===== src/rtl/rv_fetch_if.sv =====
// rv_fetch_if: memory request/response and decoder handshake bundle.
// master = fetch unit side, slave = memory/decoder side.
interface rv_fetch_if #(
   parameter int unsigned XLEN = 32
);
   logic            req_o;
   logic [XLEN-1:0] addr_o;
   logic            gnt_i;
   logic            rvalid_i;
   logic [XLEN-1:0] rdata_i;
   logic            instr_valid_o;
   logic [XLEN-1:0] instr_o;
   logic [XLEN-1:0] instr_addr_o;
   logic            instr_ready_i;
   logic            redirect_i;
   logic [XLEN-1:0] redirect_addr_i;
   logic            err_misalign_o;

   modport master (
      output req_o, addr_o,
      input  gnt_i, rvalid_i, rdata_i,
      output instr_valid_o, instr_o, instr_addr_o,
      input  instr_ready_i, redirect_i, redirect_addr_i,
      output err_misalign_o
   );

   modport slave (
      input  req_o, addr_o,
      output gnt_i, rvalid_i, rdata_i,
      input  instr_valid_o, instr_o, instr_addr_o,
      output instr_ready_i, redirect_i, redirect_addr_i,
      input  err_misalign_o
   );
endinterface


===== src/rtl/rv_fetch.sv =====
// rv_fetch: in-order word fetch with DEPTH-entry prefetch FIFO and flush.
// Optional misaligned-redirect flag: define RV_FETCH_ALIGN_CHK_EN.
module rv_fetch #(
   parameter int unsigned     XLEN      = 32,
   parameter logic [XLEN-1:0] BOOT_ADDR = '0,
   parameter int unsigned     DEPTH     = 2
) (
   input  logic       clk_i,
   input  logic       rst_ni,
   rv_fetch_if.master bus
);
   localparam int unsigned CW = $clog2(DEPTH + 1);
   localparam int unsigned PW = (DEPTH > 1) ? $clog2(DEPTH) : 1;
   localparam logic [CW:0] CAP = (CW+1)'(DEPTH);

   logic [XLEN-1:0] pc_q;
   logic [XLEN-1:0] resp_addr_q;
   logic [CW-1:0]   out_q;
   logic [CW-1:0]   disc_q;
   logic [CW-1:0]   cnt_q;
   logic [PW-1:0]   rd_q;
   logic [PW-1:0]   wr_q;
   logic [XLEN-1:0] fa_q [DEPTH];
   logic [XLEN-1:0] fd_q [DEPTH];

   logic            issue;
   logic            drop;
   logic            push;
   logic            pop;
   logic [CW:0]     occ;
   logic [CW-1:0]   out_nxt;
   logic [XLEN-1:0] tgt;

   function automatic logic [PW-1:0] ptr_inc(input logic [PW-1:0] p);
      return (p == PW'(DEPTH - 1)) ? '0 : p + PW'(1);
   endfunction

   // Buffered plus in-flight words never exceed DEPTH, so the FIFO cannot overflow.
   assign occ        = {1'b0, cnt_q} + {1'b0, out_q};
   assign bus.req_o  = rst_ni && (occ < CAP);
   assign bus.addr_o = pc_q;

   assign issue   = bus.req_o && bus.gnt_i;
   assign out_nxt = out_q + CW'(issue) - CW'(bus.rvalid_i);
   assign drop    = bus.rvalid_i && (disc_q != '0);
   assign push    = bus.rvalid_i && !drop && !bus.redirect_i;
   assign pop     = bus.instr_valid_o && bus.instr_ready_i
                    && !bus.redirect_i;
   assign tgt     = {bus.redirect_addr_i[XLEN-1:2], 2'b00};

   assign bus.instr_valid_o = (cnt_q != '0);
   assign bus.instr_o       = fd_q[rd_q];
   assign bus.instr_addr_o  = fa_q[rd_q];

   // PC, response address and in-flight/discard bookkeeping.
   always_ff @(posedge clk_i or negedge rst_ni) begin
      if (!rst_ni) begin
         pc_q        <= BOOT_ADDR;
         resp_addr_q <= BOOT_ADDR;
         out_q       <= '0;
         disc_q      <= '0;
      end else if (bus.redirect_i) begin
         pc_q        <= tgt;
         resp_addr_q <= tgt;
         out_q       <= out_nxt;
         disc_q      <= out_nxt;
      end else begin
         out_q <= out_nxt;
         if (issue) pc_q <= pc_q + XLEN'(4);
         if (push) resp_addr_q <= resp_addr_q + XLEN'(4);
         if (drop) disc_q <= disc_q - CW'(1);
      end
   end

   // FIFO pointers and occupancy; a redirect empties the buffer.
   always_ff @(posedge clk_i or negedge rst_ni) begin
      if (!rst_ni) begin
         cnt_q <= '0;
         rd_q  <= '0;
         wr_q  <= '0;
      end else if (bus.redirect_i) begin
         cnt_q <= '0;
         rd_q  <= '0;
         wr_q  <= '0;
      end else begin
         if (push) wr_q <= ptr_inc(wr_q);
         if (pop) rd_q <= ptr_inc(rd_q);
         if (push && !pop) cnt_q <= cnt_q + CW'(1);
         else if (pop && !push) cnt_q <= cnt_q - CW'(1);
      end
   end

   // FIFO storage; entries are only observed while counted valid.
   always_ff @(posedge clk_i) begin
      if (push) begin
         fa_q[wr_q] <= resp_addr_q;
         fd_q[wr_q] <= bus.rdata_i;
      end
   end

`ifdef RV_FETCH_ALIGN_CHK_EN
   logic err_q;

   // Sticky flag for a redirect target that is not word aligned.
   always_ff @(posedge clk_i or negedge rst_ni) begin
      if (!rst_ni) begin
         err_q <= 1'b0;
      end else if (bus.redirect_i && (bus.redirect_addr_i[1:0] != 2'b00)) begin
         err_q <= 1'b1;
      end
   end

   assign bus.err_misalign_o = err_q;
`else
   logic unused_lo;

   assign unused_lo          = ^bus.redirect_addr_i[1:0];
   assign bus.err_misalign_o = 1'b0;
`endif

   // A response is only legal for a previously granted request.
   always_ff @(posedge clk_i) begin
      if (rst_ni && bus.rvalid_i) begin
         assert (out_q != '0);
      end
   end
endmodule

===== src/flat_wrapper.sv =====
// flat-port wrapper written by rule: the top's interface ports become plain ports
module rv_fetch_flat 
#(
   parameter int unsigned     XLEN      = 32,
   parameter logic [XLEN-1:0] BOOT_ADDR = '0,
   parameter int unsigned     DEPTH     = 2
)
  (clk_i, rst_ni, bus_req_o, bus_addr_o, bus_gnt_i, bus_rvalid_i, bus_rdata_i, bus_instr_valid_o, bus_instr_o, bus_instr_addr_o, bus_instr_ready_i, bus_redirect_i, bus_redirect_addr_i, bus_err_misalign_o);
  rv_fetch_if #(.XLEN(XLEN)) bus_i ();
  input  logic clk_i;
  input  logic rst_ni;
  output wire logic [$bits(bus_i.req_o)-1:0] bus_req_o;
  output wire logic [$bits(bus_i.addr_o)-1:0] bus_addr_o;
  input wire logic [$bits(bus_i.gnt_i)-1:0] bus_gnt_i;
  input wire logic [$bits(bus_i.rvalid_i)-1:0] bus_rvalid_i;
  input wire logic [$bits(bus_i.rdata_i)-1:0] bus_rdata_i;
  output wire logic [$bits(bus_i.instr_valid_o)-1:0] bus_instr_valid_o;
  output wire logic [$bits(bus_i.instr_o)-1:0] bus_instr_o;
  output wire logic [$bits(bus_i.instr_addr_o)-1:0] bus_instr_addr_o;
  input wire logic [$bits(bus_i.instr_ready_i)-1:0] bus_instr_ready_i;
  input wire logic [$bits(bus_i.redirect_i)-1:0] bus_redirect_i;
  input wire logic [$bits(bus_i.redirect_addr_i)-1:0] bus_redirect_addr_i;
  output wire logic [$bits(bus_i.err_misalign_o)-1:0] bus_err_misalign_o;
  assign bus_req_o = bus_i.req_o;
  assign bus_addr_o = bus_i.addr_o;
  assign bus_i.gnt_i = bus_gnt_i;
  assign bus_i.rvalid_i = bus_rvalid_i;
  assign bus_i.rdata_i = bus_rdata_i;
  assign bus_instr_valid_o = bus_i.instr_valid_o;
  assign bus_instr_o = bus_i.instr_o;
  assign bus_instr_addr_o = bus_i.instr_addr_o;
  assign bus_i.instr_ready_i = bus_instr_ready_i;
  assign bus_i.redirect_i = bus_redirect_i;
  assign bus_i.redirect_addr_i = bus_redirect_addr_i;
  assign bus_err_misalign_o = bus_i.err_misalign_o;
  rv_fetch #(.XLEN(XLEN), .BOOT_ADDR(BOOT_ADDR), .DEPTH(DEPTH)) u_core (.clk_i(clk_i), .rst_ni(rst_ni), .bus(bus_i));
endmodule

===== config.mk =====
export PLATFORM = asap7
export DESIGN_NAME = rv_fetch_flat
export DESIGN_NICKNAME = d
export VERILOG_FILES = /design/src/rtl/rv_fetch_if.sv /design/src/rtl/rv_fetch.sv /design/src/flat_wrapper.sv
export SDC_FILE = /design/constraint.sdc
export NUM_CORES = 1
export LEC_CHECK = 0
export BUFFER_PORTS_ARGS = -buffer_cell BUFx2_ASAP7_75t_R
export CAP_MARGIN = 25
export CORE_MARGIN = 2
export CORE_UTILIZATION = 55
export CORNER = BC
export CTS_CLUSTER_DIAMETER = 50
export DETAILED_ROUTE_END_ITERATION = 8
export PLACE_DENSITY = 0.86
export SLEW_MARGIN = 10
export SYNTH_ARGS = -nofsm -noshare
export SYNTH_HDL_FRONTEND = slang
export SYNTH_SLANG_ARGS = --single-unit

===== constraint.sdc =====
# times in ps, capacitances in fF
create_clock -name clk_i -period 280 [get_ports clk_i]
set_input_delay 14 -clock clk_i [delete_from_list [all_inputs] [get_ports clk_i]]
set_output_delay 14 -clock clk_i [all_outputs]
set_load 1 [all_outputs]

===== asap7_excerpts/config.mk =====
# Excerpt of asap7/config.mk
# The design's config.mk overrides what is set with ?=.
export DONT_USE_CELLS          = *x1p*_ASAP7* *xp*_ASAP7*
export DONT_USE_CELLS          += SDF* ICG*
export IO_PLACER_H             ?= M4
export IO_PLACER_V             ?= M5
export MIN_ROUTING_LAYER       ?= M2
export MIN_CLK_ROUTING_LAYER   ?= M4
export MAX_ROUTING_LAYER       ?= M7

===== asap7_excerpts/tech.lef =====
# Excerpt of asap7/lef/asap7_tech_1x_201209.lef
LAYER M1
  TYPE ROUTING ;
  DIRECTION VERTICAL ;
  PITCH 0.036 ;
  WIDTH 0.018 ;
END M1
LAYER M2
  TYPE ROUTING ;
  DIRECTION HORIZONTAL ;
  WIDTH 0.018 ;
  PITCH 0.045 0.036 ;
END M2
LAYER M3
  TYPE ROUTING ;
  DIRECTION VERTICAL ;
  PITCH 0.036 ;
  WIDTH 0.018 ;
END M3
LAYER M4
  TYPE ROUTING ;
  DIRECTION HORIZONTAL ;
  PITCH 0.048 ;
  WIDTH 0.024 ;
END M4
LAYER M5
  TYPE ROUTING ;
  DIRECTION VERTICAL ;
  PITCH 0.048 ;
  WIDTH 0.024 ;
END M5
LAYER M6
  TYPE ROUTING ;
  DIRECTION HORIZONTAL ;
  PITCH 0.064 ;
  WIDTH 0.032 ;
END M6
LAYER M7
  TYPE ROUTING ;
  DIRECTION VERTICAL ;
  PITCH 0.064 ;
  WIDTH 0.032 ;
  TYPE ROUTING ;
  DIRECTION VERTICAL ;
END M7
# Excerpt of asap7/lef/asap7sc7p5t_28_R_1x_220121a.lef
SITE asap7sc7p5t
  CLASS CORE ;
  SIZE 0.054 BY 0.270 ;
END asap7sc7p5t

===== asap7_excerpts/setRC.tcl =====
# Excerpt of asap7/setRC.tcl
# Resistance in kohm and capacitance in fF, per um of wire. Final timing uses extracted values instead.
set_layer_rc -layer M2 -resistance 4.62311E-02 -capacitance 1.84542E-01
set_layer_rc -layer M3 -resistance 3.63251E-02 -capacitance 1.53955E-01
set_layer_rc -layer M4 -resistance 2.03083E-02 -capacitance 1.89434E-01
set_layer_rc -layer M5 -resistance 1.93005E-02 -capacitance 1.71593E-01
set_layer_rc -layer M6 -resistance 1.18619E-02 -capacitance 1.76146E-01
set_layer_rc -layer M7 -resistance 1.25311E-02 -capacitance 1.47030E-01
set_wire_rc -signal -resistance 3.23151E-02 -capacitance 1.73323E-01
set_wire_rc -clock -resistance 5.13971E-02 -capacitance 1.44549E-01

===== asap7_excerpts/cells.lib =====
/* An excerpt, not the whole library; the values are those that the flow read. Cells: for some kinds
   of gate, the type with the most total area after synthesis of run 1. It also covers part of the
   worst setup path after synthesis of run 1. Delay tables are given for some arcs of that path, cut
   to the rows and columns near its slews and loads. Of an arc's conditions, only those that set its
   delay on the path are kept. All files have the units and conditions of the first. Other cells,
   attributes and tables are omitted. */
/* asap7/lib/NLDM/asap7sc7p5t_AO_RVT_FF_nldm_211120.lib.gz */
library (asap7sc7p5t_AO_RVT_FF_nldm_211120) {
  delay_model : table_lookup;
  capacitive_load_unit (1,ff);
  leakage_power_unit : "1pW";
  time_unit : "1ps";
  voltage_unit : "1V";
  input_threshold_pct_fall : 50;
  input_threshold_pct_rise : 50;
  nom_temperature : 0;
  nom_voltage : 0.77;
  output_threshold_pct_fall : 50;
  output_threshold_pct_rise : 50;
  slew_lower_threshold_pct_fall : 10;
  slew_lower_threshold_pct_rise : 10;
  slew_upper_threshold_pct_fall : 90;
  slew_upper_threshold_pct_rise : 90;
  operating_conditions (PVT_0P77V_0C) {
    process : 1;
    temperature : 0;
    voltage : 0.77;
  }
  lu_table_template (delay_template_7x7_x1) {
    variable_1 : input_net_transition;
    variable_2 : total_output_net_capacitance;
  }
  cell (AO22x2_ASAP7_75t_R) {
    area : 0.1458;
    pin (Y) {
      direction : output;
      function : "(A1 * A2) + (B1 * B2)";
      timing () {
        related_pin : "B1";
        timing_sense : positive_unate;
        timing_type : combinational;
        when : "(!A1 * A2 * B2)";
        cell_rise (delay_template_7x7_x1) {
          index_1 ("10, 20");
          index_2 ("1.44, 2.88, 5.76");
          values ( \
            "16.7206, 19.3644, 23.8489", \
            "18.498, 21.1497, 25.641" \
          );
        }
      }
    }
    pin (A1) {
      direction : input;
      capacitance : 0.572704;
      rise_capacitance : 0.572704;
      fall_capacitance : 0.572347;
    }
    pin (A2) {
      direction : input;
      capacitance : 0.622443;
      rise_capacitance : 0.615006;
      fall_capacitance : 0.622443;
    }
    pin (B1) {
      direction : input;
      capacitance : 0.609381;
      rise_capacitance : 0.609381;
      fall_capacitance : 0.601837;
    }
    pin (B2) {
      direction : input;
      capacitance : 0.648766;
      rise_capacitance : 0.648766;
      fall_capacitance : 0.64873;
    }
  }
}
/* asap7/lib/NLDM/asap7sc7p5t_INVBUF_RVT_FF_nldm_220122.lib.gz */
library (asap7sc7p5t_INVBUF_RVT_FF_nldm_211120) {
  lu_table_template (delay_template_7x7_x1) {
    variable_1 : input_net_transition;
    variable_2 : total_output_net_capacitance;
  }
  cell (BUFx3_ASAP7_75t_R) {
    area : 0.08748;
    pin (Y) {
      direction : output;
      function : "A";
      timing () {
        related_pin : "A";
        timing_sense : positive_unate;
        timing_type : combinational;
        cell_fall (delay_template_7x7_x1) {
          index_1 ("5, 10, 20, 40");
          index_2 ("5.76, 11.52");
          values ( \
            "16.5021, 21.2998", \
            "18.1104, 22.91", \
            "21.196, 26.0084", \
            "26.0286, 30.9357" \
          );
        }
      }
    }
    pin (A) {
      direction : input;
      capacitance : 0.693513;
      rise_capacitance : 0.693366;
      fall_capacitance : 0.693513;
    }
  }
}
/* asap7/lib/NLDM/asap7sc7p5t_OA_RVT_FF_nldm_211120.lib.gz */
library (asap7sc7p5t_OA_RVT_FF_nldm_211120) {
  cell (OA21x2_ASAP7_75t_R) {
    area : 0.10206;
    leakage_power () {
      value : 118.393;
    }
    pin (Y) {
      direction : output;
      function : "(A1 * B) + (A2 * B)";
    }
    pin (A1) {
      direction : input;
      capacitance : 0.618357;
      rise_capacitance : 0.61012;
      fall_capacitance : 0.618357;
    }
    pin (A2) {
      direction : input;
      capacitance : 0.64849;
      rise_capacitance : 0.64849;
      fall_capacitance : 0.648421;
    }
    pin (B) {
      direction : input;
      capacitance : 0.636321;
      rise_capacitance : 0.636321;
      fall_capacitance : 0.629252;
    }
  }
}
/* asap7/lib/NLDM/asap7sc7p5t_SIMPLE_RVT_FF_nldm_211120.lib.gz */
library (asap7sc7p5t_SIMPLE_RVT_FF_nldm_250407) {
  lu_table_template (delay_template_7x7) {
    variable_1 : input_net_transition;
    variable_2 : total_output_net_capacitance;
  }
  cell (NAND2x1_ASAP7_75t_R) {
    area : 0.08748;
    cell_leakage_power : 73.0228;
    leakage_power () {
      value : 73.0228;
    }
    pin (Y) {
      direction : output;
      function : "(!A) + (!B)";
    }
    pin (A) {
      direction : input;
      capacitance : 1.07898;
      rise_capacitance : 1.07898;
      fall_capacitance : 1.04531;
    }
    pin (B) {
      direction : input;
      capacitance : 1.08055;
      rise_capacitance : 1.07894;
      fall_capacitance : 1.08055;
    }
  }
  cell (OR5x1_ASAP7_75t_R) {
    area : 0.11664;
    pin (Y) {
      direction : output;
      function : "(A) + (B) + (C) + (D) + (E)";
      timing () {
        related_pin : "E";
        timing_sense : positive_unate;
        timing_type : combinational;
        cell_fall (delay_template_7x7) {
          index_1 ("20, 40, 80");
          index_2 ("0.72, 1.44, 2.88");
          values ( \
            "33.7983, 36.968, 42.1233", \
            "36.176, 39.3605, 44.5211", \
            "39.1863, 42.4702, 47.7857" \
          );
        }
      }
    }
    pin (A) {
      direction : input;
      capacitance : 0.56734;
      rise_capacitance : 0.56734;
      fall_capacitance : 0.565436;
    }
    pin (B) {
      direction : input;
      capacitance : 0.522478;
      rise_capacitance : 0.511084;
      fall_capacitance : 0.522478;
    }
    pin (C) {
      direction : input;
      capacitance : 0.520474;
      rise_capacitance : 0.508527;
      fall_capacitance : 0.520474;
    }
    pin (D) {
      direction : input;
      capacitance : 0.52088;
      rise_capacitance : 0.508005;
      fall_capacitance : 0.52088;
    }
    pin (E) {
      direction : input;
      capacitance : 0.561649;
      rise_capacitance : 0.547954;
      fall_capacitance : 0.561649;
    }
  }
}
/* asap7/lib/NLDM/asap7sc7p5t_SEQ_RVT_FF_nldm_220123.lib */
library (asap7sc7p5t_SEQ_RVT_FF_nldm_220123) {
  lu_table_template (delay_template_7x7) {
    variable_1 : input_net_transition;
    variable_2 : total_output_net_capacitance;
  }
  cell (DFFASRHQNx1_ASAP7_75t_R) {
    area : 0.37908;
    pin (QN) {
      direction : output;
      function : "IQN";
      timing () {
        related_pin : "CLK";
        timing_sense : non_unate;
        timing_type : rising_edge;
        cell_fall (delay_template_7x7) {
          index_1 ("5, 10");
          index_2 ("2.88, 5.76");
          values ( \
            "46.7566, 56.3899", \
            "48.2945, 57.9249" \
          );
        }
      }
    }
    pin (CLK) {
      direction : input;
      capacitance : 0.503152;
      rise_capacitance : 0.503152;
      fall_capacitance : 0.502958;
    }
    pin (D) {
      direction : input;
      capacitance : 0.623429;
      rise_capacitance : 0.623429;
      fall_capacitance : 0.620511;
    }
    pin (RESETN) {
      direction : input;
      capacitance : 0.802909;
      rise_capacitance : 0.802909;
      fall_capacitance : 0.800303;
    }
    pin (SETN) {
      direction : input;
      capacitance : 1.16446;
      rise_capacitance : 1.16211;
      fall_capacitance : 1.16446;
    }
    ff (IQN,IQNN) {
      clear : "!SETN";
      clocked_on : "CLK";
      next_state : "!D";
      preset : "!RESETN";
    }
  }
  cell (DFFHQNx1_ASAP7_75t_R) {
    area : 0.2916;
    leakage_power () {
      value : 150.698;
    }
    pin (QN) {
      direction : output;
      function : "IQN";
    }
    pin (CLK) {
      direction : input;
      capacitance : 0.52201;
      rise_capacitance : 0.517449;
      fall_capacitance : 0.52201;
    }
    pin (D) {
      direction : input;
      capacitance : 0.62135;
      rise_capacitance : 0.62135;
      fall_capacitance : 0.619256;
    }
    ff (IQN,IQNN) {
      clocked_on : "CLK";
      next_state : "!D";
    }
  }
}

Use of the excerpt's cells after synthesis of run 1
Instances and area
  DFFHQNx1: number 124, total area 36.158 um^2
  DFFASRHQNx1: number 68, total area 25.777 um^2
  OA21x2: number 103, total area 10.512 um^2
  NAND2x1: number 107, total area 9.360 um^2
  OR5x1: number 12, total area 1.400 um^2
  BUFx3: number 2, total area 0.175 um^2
  AO22x2: number 1, total area 0.146 um^2
  other types (30): number 612, total area 54.777 um^2
  all cells: number 1029, total area 138.306 um^2

Cell delays on the worst setup path before layout of run 1
No wires, ideal clock.
Start of the path
  path type: flip-flop to flip-flop
  launch clock arrival: 0.0 ps
Arcs
  DFFASRHQNx1: timing arc CLK to QN, edge in and out rise to fall, slew at the input 0.0 ps, fanout 5, output load 3.73 fF, cell delay 48.1 ps, arrival at the output 48.1 ps
  OR4x1: timing arc A to Y, edge in and out fall to fall, slew at the input 30.9 ps, fanout 4, output load 2.94 fF, cell delay 35.9 ps, arrival at the output 84.0 ps
  OR5x1: timing arc E to Y, edge in and out fall to fall, slew at the input 21.3 ps, fanout 1, output load 0.69 fF, cell delay 33.8 ps, arrival at the output 117.8 ps
  BUFx3: timing arc A to Y, edge in and out fall to fall, slew at the input 11.4 ps, fanout 9, output load 6.06 fF, cell delay 18.8 ps, arrival at the output 136.6 ps
  BUFx6f: timing arc A to Y, edge in and out fall to fall, slew at the input 13.3 ps, fanout 10, output load 8.57 fF, cell delay 17.3 ps, arrival at the output 153.9 ps
  OR5x1: timing arc B to Y, edge in and out fall to fall, slew at the input 10.8 ps, fanout 2, output load 2.16 fF, cell delay 34.5 ps, arrival at the output 188.4 ps
  NAND2x1: timing arc B to Y, edge in and out fall to rise, slew at the input 19.0 ps, fanout 1, output load 0.61 fF, cell delay 9.4 ps, arrival at the output 197.8 ps
  AO22x2: timing arc B1 to Y, edge in and out rise to rise, slew at the input 13.8 ps, fanout 1, output load 0.62 fF, cell delay 15.9 ps, arrival at the output 213.7 ps
At the end point
  data arrival time: 213.7 ps
  required time: 265.3 ps
  path slack: 51.6 ps

==> out/qor.csv, run 1 <==
metric,value,unit
intPower,3.172,mW
seq_area_frac_synth,44.78,%
grt_max_degree,61,
rr_endpoint,u_core.bus.addr_o[22],
power_frac_seq,41.0,%
clock_latency,66,ps
ys_warn_count,1,
critical_path.max_fanout,26,
top_layer_used,M5,
start_util,56.01,%
via_count,10990,
finalClockSkew,6.721,ps
wl_per_cell,1.991,microns
drv_slew,0,
finalInstanceArea,179.0,sq um
m2_length,1.098,mm
drcViolationCount,0,
period_minus_slack,265.1,ps
critPathKind,reg2out,
synthCells,1029,
ys.flop_type,DFFHQNx1,
cts.sinks,192,
numCtsBuffers,17,
drive_above_1_share,48.74,%
grt_pass1_vias,9992,
nets,1559,
yosysTopAreaCell,DFFHQNx1,
grt_overflow,0,
setup_violations,0,
fp-row-count,58,
drtPass1Iterations,4,
end_kind,output pin,
final_antenna_net_count,0,
peakVddDrop,10.47,mV
report.final.hold_viol_count,0,
p_per_area,25140,nW/um^2
leakagePower,104.4,nW
outcome,"complete, no violations",
required,266,ps
htreeDepth,4,
hold_class,in2async,
ys_types,37,
drt_iter0_drc,223,
finalWirelength,3.221,mm
areaGrowthSynthToFinish,29.45,%
clk_pin_slew,15,ps
clockBufferDepth,2,
cts-root-buf,BUFx4,
wl_m3,1.575,mm
tns,0,ps
max_freq,3772,MHz
r2r_cells,7,
drv_cap,0,
swShare,29.52,%
max_slew.worst_pin.slew,145.4,ps
insertedDiodeCount,0,
grt_pass1_wl,5.069,mm
ys_ff_latch,192,
fp.dieW,19.86,microns
synth_area_leaders,"DFFHQNx1 26%, DFFASRHQNx1 19%, OA21x2 7.6%",
wl_m4,451,microns
finalCritPeriodShare,94.68,%
maxSlewHeadroom,54.55,%
synthTopCellsByCount,"124 x DFFHQNx1, 107 x NAND2x1, 103 x OA21x2",
post_dp_cell_area,154.2,sq um
dp_hpwl,2.037,mm
yosysMostFrequentCell,DFFHQNx1,
p_clk_share,22.4,%
worstPathArrival,251,ps
r2r_start,u_core.bus.addr_o[2],
chipHeight,19.86,microns
rsz0062_at_grt,no,
async_flop_share,35.42,%
port_buffers,161,
tritoncts,built,
power_switching,1.329,mW
gp_congestion,0.5561,
dieArea,394.3,sq um
synth_top_cell_area_share,26.14,%
critPathLaunchType,register,
cp-startpoint,u_core.rd_q,
rrSetupSlack,20,ps
pwr-share-comb,36.7,%
worstSetupEndpoint,bus_instr_o[28],
syn_avg_cell_area,0.1344,sq um
viasPerCell,6.789,
num_io_pins,169,
core_area,246.9,sq um
syn_area,138.3,sq um
grt_usage,9.762,%
==> placed cells by master, fill, tap and decap left out, drive strengths merged <==
cell and count:
OR3 27, NAND3 1, DFFHQN 124, AND3 8, TIEHI 68, NOR3 2, AO22 9, AND4 5
OR5 12, AOI22 1, OAI22 1, OR4 33, BUF 471, OAI21 27, AO21 101, NAND2 107
XOR2 10, OR2 13, NOR2 37, AO221 1, TIELO 5, AO31 7, OA211 3, AOI21 35
XNOR2 22, AOI211 1, AND2 93, DFFASRHQN 68, INV 107, OA21 103
==> how the worst min path moves through the flow <==
stage / from / endpoint / slack (ps) / depth (start not counted)
2_1_floorplan: rst_ni / u_core.bus.addr_o[10] / -3 / 0
3_3_place_gp: bus_redirect_addr_i[24] / u_core.resp_addr_q[24] / 28 / 3
3_5_place_dp: bus_redirect_addr_i[24] / u_core.resp_addr_q[24] / 29 / 3
4_1_cts: bus_rdata_i[21] / u_core.fd_q[1][21] / 0.02 / 5
5_1_grt: bus_rdata_i[22] / u_core.fd_q[1][22] / 0.02 / 5
6_report: rst_ni / u_core.bus.addr_o[21] / 3 / 5
==> through the flow <==
| step | cells | setup WS [ps] | hold WS, ps | power (mW) | utilization, % |
|---|---|---|---|---|---|
| 2_1_floorplan | 1100 | 51.58 | -2.904 | 2.951 | - |
| 3_3_place_gp | 1333 | 41.25 | 28.48 | 3.316 | 62.45 |
| 3_5_place_dp | 1333 | 39.85 | 28.78 | 3.337 | 62.45 |
| 4_1_cts | 1614 | 15.34 | 0.01700 | 4.494 | 72.39 |
| 5_1_grt | 1618 | 3.405 | 0.01586 | 4.644 | 72.51 |
| 6_report | 1618 | 14.90 | 2.587 | 4.502 | 72.51 |
==> power groups by stage <==
stage / Combinational (mW) / Sequential, mW / Clock (mW)
floorplan: 1.11 / 1.84 / 0
global placement: 1.45 / 1.87 / 0
detailed placement: 1.47 / 1.87 / 0
CTS: 1.64 / 1.84 / 1.01
global route: 1.74 / 1.86 / 1.05
finish: 1.65 / 1.84 / 1.01
==> cell type report <==
class	instances	area [sq um]
Sequential cell	192	61.94
Clock buffer	27	5.963
Timing Repair Buffer	444	33.39
Fill cell	1069	67.88
Tie cell	73	3.193
Tap cell	116	3.383
Clock inverter	5	0.4374
Inverter	102	4.461
Multi-Input combinational cell	659	66.28
==> state kept, by name, indices dropped and copies added, names as in the netlist <==
signal / cells
u_core.bus.addr_o: 30
u_core.cnt_q: 2
u_core.disc_q: 2
u_core.fa_q: 60
u_core.wr_q: 1
u_core.fd_q: 64
u_core.rd_q: 1
u_core.resp_addr_q: 30
u_core.out_q: 2
==> cell families (layout without fill, tap and decap cells) <==
logic type / count (synthesis) / in the layout / synth area share (%)
AO/OA/AOI/OAI: 289 / 289 / 21.97
other: 2 / 73 / 0.06325
flip-flops: 192 / 192 / 44.78
XOR/XNOR: 32 / 32 / 3.721
buffers and inverters: 176 / 578 / 7.253
AND/OR/NAND/NOR: 338 / 338 / 22.21
==> repair_timing <==
action	in CTS	in global routing
hold buffers	249	4
resized for setup	0	0
setup buffers	0	0
endpoints found under the hold margin	197	5
==> critical path: stages, from the launching register on <==
cell         delay, ps
DFFASRHQNx1         88
BUFx6f              38
NAND2x1             18
OA21x2              18
BUFx2               14
==> per-layer routing <==
layer	vias to the layer above	track usage (%)
M4	103	4.180
M1	4229	-
M2	5825	21.44
M3	828	19.92
M6	0	0
M5	0	2.122
M7	-	0
Power figures use the tool's default switching activity.
==> run 2, diff against run 1 <==
--- a/config.mk
+++ b/config.mk
@@ -10,6 +10,7 @@
 export CORE_MARGIN = 2
 export CORE_UTILIZATION = 55
 export CORNER = BC
+export CTS_BUF_LIST = BUFx16f_ASAP7_75t_R
 export CTS_CLUSTER_DIAMETER = 50
 export DETAILED_ROUTE_END_ITERATION = 8
 export PLACE_DENSITY = 0.86
==> run 2 against run 1 <==
Net effect:
- clock skew grew 3.9 ps
- die area unchanged
- sequential power about the same
- worst hold slack worse by 2.6 ps
- wire length decreased by 8.4%
- critical path type is now reg2reg
- highest routed layer unchanged
==> out/qor.csv, run 2 (same netlist as run 1, synthesis figures left out) <==
metric,value,unit,change
viasPerCell,6.870,,was 6.789
finalCritPeriodShare,90.54,%,was 94.68%
crit_family,simple AND/OR/NAND/NOR gates,,was flip-flops
start_util,56.01,%,unchanged
p_per_area,26180,nW/um^2,was 25140 nW/um^2
max_freq,3944,MHz,was 3772 MHz
cts-root-buf,BUFx16f,,was BUFx4
place_inst,1333,,unchanged
grt_usage,8.873,%,was 9.762%
largest_register_ffs,64,,unchanged
report.final.hold_viol_count,0,,unchanged
drive_above_1_share,43.91,%,was 48.74%
num_io_pins,169,,unchanged
core_area,246.9,sq um,unchanged
critical_path.max_fanout,18,,was 26
worst_slack,26.48,ps,was 14.90 ps
wl_m4,404,microns,was 451 microns
max_stage_delay,53,ps,was 88 ps
hold_class,in2reg,,was in2async
stdcell_count,1496,,was 1618
finalInstanceArea,171.2,sq um,was 179.0 sq um
wl_m3,1.372,mm,was 1.575 mm
tritoncts,built,,unchanged
chipHeight,19.86,microns,unchanged
cp_cell_sequence,"OR4x1, OR5x1, BUFx3, OR3x1, OR4x1, AO31x2",,"was BUFx6f, NAND2x1, OA21x2, BUFx2"
setup_violations,0,,unchanged
gp_congestion,0.5561,,unchanged
critPathKind,reg2reg,,was reg2out
drv_cap,0,,unchanged
clockBufferDepth,2,,unchanged
crit_buf_inv,1,,was 2
cpMostUsedCell,OR4x1,,
drtPass1Iterations,4,,unchanged
post_dp_cell_area,154.2,sq um,unchanged
m2_length,1.094,mm,was 1.098 mm
period_minus_slack,253.5,ps,was 265.1 ps
pre_cts_ws,39.85,ps,unchanged
insertedDiodeCount,0,,unchanged
port_buffers,161,,unchanged
cts_resized,0,,unchanged
drv_slew,0,,unchanged
max_slew.worst_pin.slew,130.9,ps,was 145.4 ps
numCtsBuffers,17,,unchanged
dieArea,394.3,sq um,unchanged
nets,1437,,was 1559
peakVddDrop,10.85,mV,was 10.47 mV
finalClockSkew,10.60,ps,was 6.721 ps
final_antenna_net_count,0,,unchanged
finalWirelength,2.949,mm,was 3.221 mm
rsz0062_at_grt,no,,unchanged
fp-row-count,58,,unchanged
tns,0,ps,unchanged
clk_pin_slew,13,ps,was 15 ps
wl_per_cell,1.971,microns,was 1.991 microns
cp_slowest_cell,DFFASRHQNx1,,unchanged
grt_max_degree,70,,was 61
largestRegisters,"u_core.fd_q x64, u_core.fa_q x60",,unchanged
fp.dieW,19.86,microns,unchanged
clock_latency,53,ps,was 66 ps
mostFrequentLayoutCell,BUFx2,,unchanged
maxSlewHeadroom,59.08,%,was 54.55%
grt_pass1_vias,9140,,was 9992
outcome,"complete, no violations",,unchanged
htreeDepth,4,,unchanged
grt_pass1_wl,4.642,mm,was 5.069 mm
num-fill-cells,1133,,was 1069
regMostFlops,u_core.fd_q,,unchanged
grt_overflow,0,,unchanged
dp_hpwl,2.037,mm,unchanged
areaGrowthSynthToFinish,23.79,%,was 29.45%
via_count,10280,,was 10990
cts.sinks,192,,unchanged
required,323,ps,was 266 ps
fin_worst_hold_slack,0.03313,ps,was 2.587 ps
layout_common_cells,"292 x BUFx2, 124 x DFFHQNx1, 107 x NAND2x1",,"was 416 x BUFx2, 124 x DFFHQNx1, 107 x NAND2x1"
critPathLaunchType,register,,unchanged
worstPathArrival,297,ps,was 251 ps
leakagePower,100.2,nW,was 104.4 nW
drt_iter0_drc,234,,was 223
drcViolationCount,0,,unchanged
end_kind,register,,was output pin
## run 2: cell count changes in the layout (fill, tap and decap cells not counted)
cell | previous run | this run
BUFx24 | 4 | 0
BUFx4 | 1 | 0
BUFx12 | 2 | 0
INVx1 | 102 | 106
INVx2 | 2 | 4
BUFx16f | 0 | 21
BUFx2 | 416 | 292
BUFx5 | 2 | 0
BUFx10 | 16 | 0
## run 2: routing by layer
layer / part of all wire (%) / track usage (%) / vias to the layer above
M7: 0 / 0 / -
M6: 0 / 0 / 0
M5: 2.6 / 1.602 / 0
M4: 14 / 3.803 / 87
M3: 47 / 17.18 / 709
M2: 37 / 20.88 / 5496
M1: - / - / 3985
## run 2: path summary, 6_finish.rpt
path | start | to | slack, ps | cells after the start
max in group asynchronous | rst_ni | u_core.rd_q | 235 | 4
worst min register to register | u_core.fa_q[0][31] | u_core.fa_q[0][31] | 36 | 1
worst max-delay path | u_core.bus.addr_o[2] | u_core.bus.addr_o[28] | 26 | 6
worst min-delay path | bus_redirect_addr_i[24] | u_core.resp_addr_q[24] | 0.03 | 5
min in group asynchronous | rst_ni | u_core.bus.addr_o[24] | 3 | 4
worst max register to register | u_core.bus.addr_o[2] | u_core.bus.addr_o[28] | 26 | 6
## run 2: stage by stage
stage	util [%]	power (mW)
floorplan	-	2.951
global placement	62.45	3.316
detailed placement	62.45	3.337
CTS	69.28	4.496
global route	69.34	4.617
finish	69.34	4.483
## run 2: repair_timing
item | in CTS | in global routing
setup endpoints to repair | 0 | 0
setup buffers | 0 | 0
hold buffers | 129 | 2
hold endpoints to repair | 195 | 12
## run 2: cell type report
cell class | instances | area, sq um | share of cell area, %
clock buffer | 21 | 6.736 | 3.934
clock inverter | 11 | 0.7290 | 0.4258
inverter | 102 | 4.461 | 2.606
multi-input combinational | 659 | 66.28 | 38.71
sequential | 192 | 61.94 | 36.17
tap | 116 | 3.383 | 1.976
tie | 73 | 3.193 | 1.865
timing repair buffer | 322 | 24.49 | 14.31
## run 2: power by group
part,switching (mW),internal (mW),total [mW],leakage (nW)
clock network,0.436,0.699,1.14,7.31
logic,0.629,0.874,1.50,66.0
registers,0.259,1.59,1.84,27.0
total,1.32,3.16,4.48,100
## run 2: worst reg2reg max path: stages (launching register included)
cell,delay [ps]
DFFASRHQNx1,53
OR4x1,38
OR5x1,35
BUFx3,24
OR3x1,45
OR4x1,33
AO31x2,15
